File: src/rtl/fifo_rd_stream.sv
// Read-side stream controller for the async FIFO: pops into a 2-entry buffer, valid/ready out, drain/flush handshake.
// Optional word counter port word_cnt is built only when FIFO_RD_STREAM_CNT_EN is defined.
module fifo_rd_stream #(
  parameter int DATA_WIDTH = 8,
  parameter int CNT_WIDTH  = 16
) (
  input  logic                  rclk,
  input  logic                  rrst_n,
  input  logic                  enable,
  input  logic                  rempty,
  input  logic [DATA_WIDTH-1:0] rdata,
  output logic                  rinc,
  output logic                  out_valid,
  output logic [DATA_WIDTH-1:0] out_data,
  input  logic                  out_ready,
  input  logic                  drain_req,
  output logic                  drain_done
`ifdef FIFO_RD_STREAM_CNT_EN
  ,
  output logic [CNT_WIDTH-1:0]  word_cnt
`endif
);

  typedef enum logic [1:0] {ST_RUN, ST_FLUSH, ST_DONE} state_e;

  state_e                state_q;
  logic                  drain_done_q;
  logic [1:0]            cnt_q, cnt_d;
  logic [DATA_WIDTH-1:0] head_q, head_d;
  logic [DATA_WIDTH-1:0] tail_q, tail_d;
  logic                  rinc_raw;
  logic                  push;
  logic                  pop;
  logic                  flush_start;

  assign out_valid   = (cnt_q != 2'd0);
  assign out_data    = head_q;
  assign drain_done  = drain_done_q;
  assign pop         = out_valid & out_ready;
  assign flush_start = (state_q == ST_RUN) & drain_req;

  // Pop decision uses only registered count, so out_ready never reaches rinc.
  always_comb begin
    rinc_raw = 1'b0;
    case (state_q)
      ST_RUN:   rinc_raw = enable & ~rempty & (cnt_q != 2'd2);
      ST_FLUSH: rinc_raw = ~rempty;
      default:  rinc_raw = 1'b0;
    endcase
  end

  assign rinc = rinc_raw & rrst_n;
  assign push = rinc & (state_q == ST_RUN);

  always_comb begin
    head_d = head_q;
    tail_d = tail_q;
    cnt_d  = cnt_q;
    if (flush_start) begin
      cnt_d = 2'd0;
    end else begin
      case ({push, pop})
        2'b10: begin
          if (cnt_q == 2'd0) head_d = rdata;
          else               tail_d = rdata;
          cnt_d = cnt_q + 2'd1;
        end
        2'b01: begin
          head_d = tail_q;
          cnt_d  = cnt_q - 2'd1;
        end
        2'b11: begin
          // New word queues behind whatever becomes the head.
          if (cnt_q == 2'd1) begin
            head_d = rdata;
          end else begin
            head_d = tail_q;
            tail_d = rdata;
          end
        end
        default: ;
      endcase
    end
  end

  always_ff @(posedge rclk or negedge rrst_n) begin
    if (!rrst_n) begin
      cnt_q  <= 2'd0;
      head_q <= '0;
      tail_q <= '0;
    end else begin
      cnt_q  <= cnt_d;
      head_q <= head_d;
      tail_q <= tail_d;
    end
  end

  always_ff @(posedge rclk or negedge rrst_n) begin
    if (!rrst_n) begin
      state_q      <= ST_RUN;
      drain_done_q <= 1'b0;
    end else begin
      case (state_q)
        ST_RUN: begin
          if (drain_req) state_q <= ST_FLUSH;
        end
        ST_FLUSH: begin
          if (rempty) begin
            state_q      <= ST_DONE;
            drain_done_q <= 1'b1;
          end
        end
        ST_DONE: begin
          if (!drain_req) begin
            state_q      <= ST_RUN;
            drain_done_q <= 1'b0;
          end
        end
        default: begin
          state_q      <= ST_RUN;
          drain_done_q <= 1'b0;
        end
      endcase
    end
  end

`ifdef FIFO_RD_STREAM_CNT_EN
  logic [CNT_WIDTH-1:0] word_cnt_q;

  always_ff @(posedge rclk or negedge rrst_n) begin
    if (!rrst_n)          word_cnt_q <= '0;
    else if (flush_start) word_cnt_q <= '0;
    else if (pop)         word_cnt_q <= word_cnt_q + {{(CNT_WIDTH-1){1'b0}}, 1'b1};
  end

  assign word_cnt = word_cnt_q;
`endif

endmodule

File: config.mk
export PLATFORM = asap7
export DESIGN_NAME = fifo_rd_stream
export DESIGN_NICKNAME = d
export VERILOG_FILES = /design/src/rtl/fifo_rd_stream.sv
export SDC_FILE = /design/constraint.sdc
export NUM_CORES = 1
export LEC_CHECK = 0
export ABC_AREA = 1
export BUFFER_PORTS_ARGS = -buffer_cell BUFx2_ASAP7_75t_R
export CORE_UTILIZATION = 61
export CORNER = TC
export DETAILED_ROUTE_END_ITERATION = 10
export PLACE_DENSITY = 0.88
export SLEW_MARGIN = 20
export SYNTH_ARGS = -nofsm -noshare
export SYNTH_HDL_FRONTEND = slang
export SYNTH_SLANG_ARGS = --single-unit
File: constraint.sdc
# times in ps, capacitances in fF
create_clock -name rclk -period 819 [get_ports rclk]
set_input_delay 81.9 -clock rclk [delete_from_list [all_inputs] [get_ports rclk]]
set_output_delay 81.9 -clock rclk [all_outputs]
set_load 10 [all_outputs]
==> impl_metrics.json, run 1 <==
{
  "yosys.area_share.simple_pct": 25.6,
  "vias": 1479,
  "comb_power_share_pct": 63.3,
  "synth_xor_area_share_pct": 0.749,
  "worstMarginPinSlew_ps": 161,
  "switchingPower_uw": 111,
  "rsz0062_at_grt": "false",
  "synth_comb_area_leader": "simple AND/OR/NAND/NOR gates",
  "area_growth_pct": 17.6,
  "fmax_mhz": 2830,
  "skew_ps": 3.41,
  "worstSetupEndpointType": "flip-flop",
  "grt_max_degree": 24,
  "drv_slew": 0,
  "hold_class": "input port to asynchronous set/reset pin",
  "wire_per_inst_um": 1.36,
  "highest_layer": "M5",
  "maxSlewHeadroom_pct": 49.8,
  "postSynthCellCount": 172,
  "p_leak_uw": 0.0154,
  "root_buffer": "BUFx2",
  "ir_worst_vdd_mv": 5.28,
  "worstPathMaxFanout": 16,
  "yosys.area.top_type_share_pct": 37.2,
  "track_usage_pct": 7.47,
  "wirelength_um": 352,
  "crit_type": "flip-flop to flip-flop",
  "m4_length_um": 27,
  "synth_area_leaders": "DFFASRHQNx1 (37%), AOI21x1 (14%), NOR2x1 (11%)",
  "first_pass_iters": 4,
  "start_util_pct": 64.1,
  "powerDensity_nw_per_um2": 8530,
  "finalCritPeriodShare_pct": 43.2,
  "cts_hold_buf": 0,
  "maxCapViolCount": 0,
  "finalCriticalPeriod_ps": 353,
  "clk_latency_ps": 47,
  "synth_top_area_cell": "DFFASRHQNx1",
  "wl_m3_um": 183,
  "power.internal_uw": 104,
  "hold_violations": 0,
  "crit_chain": "NAND2x1, INVx1, NAND2x1, INVx1, AOI21x1, OAI21x1, AND2x2, AOI21x1",
  "crit_required_ps": 849,
  "yosysWarnings": 1,
  "synth_common_cells": "INVx1 (35), NOR2x1 (27), AOI21x1 (26), DFFASRHQNx1 (21), AO21x1 (14)",
  "yosysMostFrequentCell": "INVx1",
  "synth.distinct_cells": 24,
  "ios": 25,
  "drc": 0,
  "final-setup-viol-count": 0,
  "cts_buffers": 3,
  "finalInstanceArea_um2": 25.2,
  "vias_per_cell": 5.73,
  "first_global_vias": 1427,
  "synth-seq-cells": 21,
  "synth_compound_area_share_pct": 25.2,
  "detail_route.iter0.violations": 21,
  "ys_dominant_reg_cell": "DFFASRHQNx1",
  "syn_area_per_cell_um2": 0.124,
  "nets": 231,
  "coreArea_um2": 33.4,
  "drive_gt1_share_pct": 25.0,
  "grt_overflow": 0,
  "post_cts_resized": 0,
  "setup_tns_ps": 0,
  "status": "finished clean",
  "cts_tree": "done",
  "diodes": 0,
  "ant_nets": 0,
  "grt_pass1_wl_um": 581,
  "dp_hpwl_um": 284,
  "clkPwrFrac_pct": 8.5,
  "h-tree-depth": 1,
  "async_flop_share_pct": 100,
  "cp_top_family": "simple AND/OR/NAND/NOR gates",
  "dieArea_um2": 62.8,
  "setup.worst_path.start_class": "flip-flop",
  "fp.dieH_um": 7.92,
  "place_area_um2": 24.7,
  "crit_path_max_incr_delay_ps": 85,
  "yosysSeqAreaShare_pct": 37.2,
  "path_buf_inv": 2,
  "postCtsSetupBuffers": 0,
  "p_seq_share_pct": 28.2,
  "row_count": 21,
  "die_x_um": 7.92,
  "cts_sinks": 21,
  "p_sw_share_pct": 51.5,
  "clk_pin_slew_worst_paths_ps": 37,
  "synth-adder-area-share_pct": 0,
  "clock_path_buffers": 2,
  "portBuffers": 24,
  "slowest_stage": "DFFASRHQNx1",
  "finalWeightedCongestion": 0.479,
  "m2Wirelength_um": 124,
  "syn-cell-area_um2": 21.4,
  "worstPathArrival_ps": 383
}
## cells in the final DEF (no fill, tap or decap)
cell type | synthesis | final
NAND2x1 | 7 | 7
AOI211x1 | 1 | 1
BUFx10 | 0 | 1
AOI22x1 | 2 | 2
OA211x2 | 1 | 1
XOR2x2 | 1 | 1
TIEHIx1 | 1 | 21
INVx2 | 3 | 3
NAND2x2 | 4 | 4
NOR3x1 | 1 | 1
OAI21x1 | 3 | 3
INVx3 | 2 | 2
INVx1 | 35 | 35
NOR2x1 | 27 | 27
DFFASRHQNx1 | 21 | 21
NAND3x1 | 1 | 1
NAND3x2 | 1 | 1
OR3x1 | 2 | 2
AND2x2 | 12 | 12
AO21x2 | 2 | 2
AND3x1 | 1 | 1
AOI21x1 | 26 | 26
AO21x1 | 14 | 14
BUFx2 | 1 | 27
## worst paths after layout
check,startpoint,endpoint,slack (ps),cells after the start
setup / recovery,state_q[1]$_DFFE_PN0P_,out_data[2]$_DFFE_PN0P_,466,8
hold / removal,rrst_n,tail_q[1]$_DFFE_PN0P_,40,1
setup reg to reg,state_q[1]$_DFFE_PN0P_,out_data[2]$_DFFE_PN0P_,466,8
hold reg to reg,drain_done$_DFFE_PN0P_,drain_done$_DFFE_PN0P_,55,1
max in group asynchronous,rrst_n,state_q[1]$_DFFE_PN0P_,752,1
min in group rclk,rdata[0],out_data[0]$_DFFE_PN0P_,53,3
## power groups by stage
| stage | clock (µW) | combinational, µW | sequential (µW) |
|---|---|---|---|
| detailed placement | 0 | 136 | 61.9 |
| global placement | 0 | 133 | 61.6 |
| CTS | 18.4 | 136 | 60.8 |
| global route | 19.2 | 141 | 61.7 |
| floorplan | 0 | 121 | 60.6 |
| finish | 18.2 | 136 | 60.7 |
## final cells by class
type	count	area, µm²
tap	42	1.22
sequential	21	7.96
clock buffer	4	0.423
multi-input combinational	106	11.0
fill	182	8.21
inverter	40	1.85
timing repair buffer	24	1.75
tie	21	0.919
## routing by layer
layer  global-route usage, %  vias up
M7                         0        -
M6                         0        0
M5                      2.36        0
M4                      2.13       17
M3                      16.5       61
M2                      15.4      806
M1                         -      595
## cell families (layout without fill, tap and decap cells)
kind of cell / Yosys count / after routing
simple gates: 56 / 56
compound gates: 49 / 49
buf+inv: 44 / 68
flops: 21 / 21
other cells: 1 / 21
xor+xnor: 1 / 1
## flip-flops by register name, indices dropped and copies added, names as in the netlist
register and flops:
cnt_q 2, state_q 2, out_data 8, drain_done 1
tail_q 8
## metrics by stage
stage / worst slack [ps] / utilization, % / hold slack, ps / instances / total power [µW]
finish: 466 / 75.4 / 40.3 / 258 / 215
global route: 448 / 75.4 / 41.2 / 258 / 222
CTS: 466 / 75.4 / 41.4 / 258 / 216
detailed placement: 443 / 74.1 / 57.6 / 254 / 198
global placement: 452 / 74.1 / 56.6 / 254 / 195
floorplan: 488 / - / 54.9 / 192 / 182
Power figures use the tool's default switching activity.
==> run 2: changes to the inputs <==
CORE_UTILIZATION = 57   (was 61)
PLACE_DENSITY = 0.83   (was 0.88)
clock period = 340 ps   (was 819 ps; I/O delays follow)
==> run 2 against run 1 <==
Global-route usage is 0.62 points lower. Core utilization is 3.6 points lower. Sequential cell count stayed put. Routed wire length is 0.85% lower. Sequential power is 140% higher.
==> impl_metrics.json, run 2 (same netlist as run 1, synthesis figures left out) <==
{
  "status": "finished clean",
  "root_buffer": "BUFx2",
  "finalInstanceArea_um2": 25.8,
  "fp.dieH_um": 8.13,
  "pre_cts_slack_ps": 36.5,
  "area_growth_pct": 20.5,
  "clock_path_buffers": 2,
  "maxSlewHeadroom_pct": 70.3,
  "crit_type": "flip-flop to flip-flop",
  "dieArea_um2": 66.0,
  "r2r_slack_ps": 35,
  "final-setup-viol-count": 0,
  "ir_worst_vdd_mv": 5.25,
  "finalCriticalPeriod_ps": 305,
  "nFillCells": 195,
  "fmax_mhz": 3280,
  "start_util_pct": 59.6,
  "wire_per_inst_um": 1.30,
  "finalWeightedCongestion": 0.496,
  "worstPathArrival_ps": 337,
  "die_x_um": 8.13,
  "rsz0062_at_grt": "false",
  "finalWorstSetupSlack_ps": 34.8,
  "cts_hold_buf": 0,
  "worstSetupEndpointType": "flip-flop",
  "portBuffers": 24,
  "setup_tns_ps": 0,
  "diodes": 0,
  "layout_commonest_cell": "INVx1",
  "critPathCapture": "tail_q[7]$_DFFE_PN0P_",
  "coreArea_um2": 35.9,
  "maxCapViolCount": 0,
  "worstMarginPinSlew_ps": 95.0,
  "slowest_stage": "DFFASRHQNx1",
  "layoutNonFillerInstCount": 268,
  "grt_pass1_wl_um": 601,
  "cts_sinks": 21,
  "clk_pin_slew_worst_paths_ps": 37,
  "ant_nets": 0,
  "ios": 25,
  "postCtsSetupBuffers": 0,
  "rr_worst_depth": 6,
  "cpMostUsedCell": "NAND2x2",
  "drive_gt1_share_pct": 27.7,
  "setup.worst_path.start_class": "flip-flop",
  "track_usage_pct": 6.85,
  "mostFrequentLayoutCells": "INVx1 (35), BUFx2 (28), NOR2x1 (27)",
  "m2Wirelength_um": 121,
  "crit_path_max_incr_delay_ps": 86,
  "nets": 239,
  "m4_length_um": 28,
  "h-tree-depth": 1,
  "startpoint": "cnt_q[1]$_DFFE_PN0P_",
  "cts_buffers": 3,
  "place_area_um2": 25.5,
  "dp_hpwl_um": 285,
  "first_global_vias": 1509,
  "grt_overflow": 0,
  "vias": 1463,
  "cts_tree": "done",
  "detail_route.iter0.violations": 15,
  "skew_ps": 5.27,
  "p_leak_uw": 0.0162,
  "row_count": 22,
  "grt_max_degree": 23,
  "crit_chain": "INVx3, NAND2x2, NAND2x2, AOI211x1, NAND2x2, AO21x2",
  "clk_latency_ps": 48,
  "r2r_end": "tail_q[7]$_DFFE_PN0P_",
  "powerDensity_nw_per_um2": 20100,
  "hold_violations": 0,
  "first_pass_iters": 2,
  "wl_m3_um": 189,
  "worstPathMaxFanout": 16,
  "vias_per_cell": 5.46,
  "drc": 0,
  "crit_required_ps": 372,
  "finalCritPeriodShare_pct": 89.8,
  "post_cts_resized": 0,
  "placed_cells": 264,
  "drv_slew": 0,
  "wirelength_um": 349,
  "r2r-start": "cnt_q[1]$_DFFE_PN0P_",
  "hold_class": "input port to asynchronous set/reset pin"
}
run 2: area by class of cell:
class,count,area [µm²],share of cell area [%]
inverters,40,1.85,7.18
multi-input cells,106,11.0,42.8
clock buffers,4,0.292,1.13
tie cells,21,0.919,3.56
well taps,44,1.28,4.97
repair buffers,32,2.45,9.50
flip-flops and latches,21,7.96,30.9
run 2: critical path: cells and delay by family, from the launching register on:
family                 cells  cell delay, ps
AO/OA/AOI/OAI              2              87
AND/OR/NAND/NOR            3              95
flip-flops                 1              86
buffers and inverters      1              21
run 2: power breakdown:
part           internal (µW)  switching, µW
clock network           12.0           21.9
registers                122           23.8
logic                    117            221
run 2: worst min path at each step:
stage / endpoint / slack, ps
6_report: tail_q[7]$_DFFE_PN0P_ / 3
5_1_grt: out_data[6]$_DFFE_PN0P_ / 2
4_1_cts: out_data[6]$_DFFE_PN0P_ / 3
3_5_place_dp: drain_done$_DFFE_PN0P_ / 58
3_3_place_gp: drain_done$_DFFE_PN0P_ / 57
2_1_floorplan: cnt_q[0]$_DFFE_PN0P_ / 13
run 2: layer usage:
metal	vias up	track usage, %	share of wire (%)
M7	-	0	0
M3	62	15.0	54
M1	611	-	-
M5	0	1.83	2.6
M4	13	2.00	8.0
M2	777	14.3	35
M6	0	0	0
run 2: stage by stage:
stage / hold WS, ps / utilization (%) / total power, µW
3_3_place_gp: 56.8 / 71.0 / 483
3_5_place_dp: 57.5 / 71.0 / 488
4_1_cts: 3.03 / 71.8 / 522
2_1_floorplan: 12.8 / - / 438
6_report: 2.62 / 71.8 / 518
5_1_grt: 1.81 / 71.8 / 538
==> run 3: changes to the inputs <==
CORE_ASPECT_RATIO = 1.75   (was default)
CORE_UTILIZATION = 56   (was 57)
PLACE_DENSITY = 0.82   (was 0.83)
==> run 3 against run 2 <==
Die area increased by 2.8%. Cell count increased by 4.5%. Clock power hardly changed. Setup slack got worse by 22 ps. Cell area grew 1.4%. Count of clock-buffer cells in the layout did not move. Routed wire length is 7.4% higher. Sequential cell count stayed put. Highest routed layer unchanged. Non-clock buffer count shrank 2. Combinational power barely moved. Sequential share of layout area is 0.41 points lower.
==> impl_metrics.json, run 3 (same netlist as run 1, synthesis figures left out) <==
{
  "status": "finished clean",
  "first_global_vias": 1511,
  "pre_cts_slack_ps": 9.54,
  "detail_route.iter0.violations": 23,
  "drv_slew": 0,
  "powerDensity_nw_per_um2": 19800,
  "finalCriticalPeriod_ps": 327,
  "p_leak_uw": 0.0162,
  "clock_path_buffers": 2,
  "coreArea_um2": 36.4,
  "setup.worst_path.start_class": "flip-flop",
  "cts_tree": "done",
  "nFillCells": 217,
  "crit_path_max_incr_delay_ps": 83,
  "portBuffers": 24,
  "hold_violations": 0,
  "mostFrequentLayoutCells": "INVx1 (35), BUFx2 (28), NOR2x1 (26), AOI21x1 (26)",
  "vias_per_cell": 5.40,
  "track_usage_pct": 7.34,
  "grt_pass1_wl_um": 626,
  "finalInstanceArea_um2": 26.1,
  "r2r-start": "state_q[1]$_DFFE_PN0P_",
  "wirelength_um": 375,
  "drc": 0,
  "start_util_pct": 58.9,
  "m2Wirelength_um": 115,
  "wire_per_inst_um": 1.34,
  "finalWeightedCongestion": 0.502,
  "drive_gt1_share_pct": 27.5,
  "cts_sinks": 21,
  "die_x_um": 6.67,
  "cts_buffers": 3,
  "skew_ps": 4.02,
  "rr_worst_depth": 9,
  "fp.dieH_um": 10.2,
  "setup_tns_ps": 0,
  "worstSetupEndpointType": "flip-flop",
  "finalWorstSetupSlack_ps": 13.1,
  "nets": 237,
  "hold_class": "input port to asynchronous set/reset pin",
  "grt_max_degree": 23,
  "final-setup-viol-count": 0,
  "clk_latency_ps": 47,
  "clk_pin_slew_worst_paths_ps": 36,
  "diodes": 0,
  "vias": 1512,
  "layout_commonest_cell": "INVx1",
  "maxSlewHeadroom_pct": 60.8,
  "worstPathMaxFanout": 16,
  "place_area_um2": 25.6,
  "worstPathArrival_ps": 357,
  "fmax_mhz": 3060,
  "ant_nets": 0,
  "root_buffer": "BUFx2",
  "crit_required_ps": 370,
  "rsz0062_at_grt": "false",
  "highest_layer": "M5",
  "r2r_slack_ps": 13,
  "worstMarginPinSlew_ps": 125,
  "hold_slack_ps": 3.05,
  "first_pass_iters": 2,
  "row_count": 29,
  "m4_length_um": 28,
  "fin_util_pct": 71.9,
  "wl_m3_um": 213,
  "crit_chain": "NAND2x1, INVx1, NAND2x1, INVx1, AOI21x1, OAI21x1, BUFx3, AND2x2, AOI21x1",
  "ir_worst_vdd_mv": 5.77,
  "r2r_end": "out_data[0]$_DFFE_PN0P_",
  "cts_hold_buf": 0,
  "crit_type": "flip-flop to flip-flop",
  "ios": 25,
  "area_growth_pct": 22.1,
  "slowest_stage": "DFFASRHQNx1",
  "grt_overflow": 0,
  "dp_hpwl_um": 304,
  "h-tree-depth": 1,
  "finalCritPeriodShare_pct": 96.1,
  "dieArea_um2": 67.9,
  "maxCapViolCount": 0
}
==> run 3: changes by cell type in the layout (fill, tap and decap cells not counted) <==
cell and delta:
NOR2x2 +1, BUFx6f +1, BUFx3 -3, NOR2x1 -1
==> run 3: layout make-up <==
type	count	area, µm²	area share (%)
Tap cell	58	1.69	6.47
Clock buffer	4	0.292	1.12
Timing Repair Buffer	30	2.33	8.92
Inverter	40	1.85	7.08
Tie cell	21	0.919	3.51
Multi-Input combinational cell	106	11.1	42.4
Sequential cell	21	7.96	30.5
==> run 3: repair_timing <==
item,CTS,global route
endpoints found under the setup margin,0,8
setup buffers,0,2
resized for setup,0,1
==> run 3: worst max-delay path, delay by kind of cell (launching register included) <==
kind                   cells  cell delay (ps)
flip-flops                 1               83
buffers and inverters      3               80
AND/OR/NAND/NOR            3               99
AO/OA/AOI/OAI              3               45
==> run 3: per-stage QoR <==
stage | std cells | power, µW
detailed placement | 274 | 483
global placement | 274 | 476
global route | 280 | 537
floorplan | 192 | 438
finish | 280 | 518
CTS | 278 | 516
==> run 3: routing by layer <==
metal	vias up	track usage (%)
M1	607	-
M2	823	13.2
M3	64	17.3
M4	18	1.86
M5	0	2.87
M6	0	0
M7	-	0
==> run 3: how the worst max path moves through the flow <==
stage | from | end | slack, ps | cells past startpoint
after floorplan | cnt_q[0]$_DFFE_PN0P_ | out_data[3]$_DFFE_PN0P_ | 9 | 9
after global placement | cnt_q[1]$_DFFE_PN0P_ | out_data[0]$_DFFE_PN0P_ | 19 | 7
after detailed placement | cnt_q[1]$_DFFE_PN0P_ | out_data[1]$_DFFE_PN0P_ | 10 | 7
after CTS | cnt_q[1]$_DFFE_PN0P_ | out_data[1]$_DFFE_PN0P_ | 7 | 7
after global routing | state_q[1]$_DFFE_PN0P_ | out_data[0]$_DFFE_PN0P_ | 0.4 | 9
final | state_q[1]$_DFFE_PN0P_ | out_data[0]$_DFFE_PN0P_ | 13 | 9
==> run 3: power by group <==
part	switching [µW]	leakage (µW)	internal, µW
clock network	21.9	0.000273	12.0
registers	24.5	0.00362	122
logic	223	0.0123	114
total	270	0.0162	248
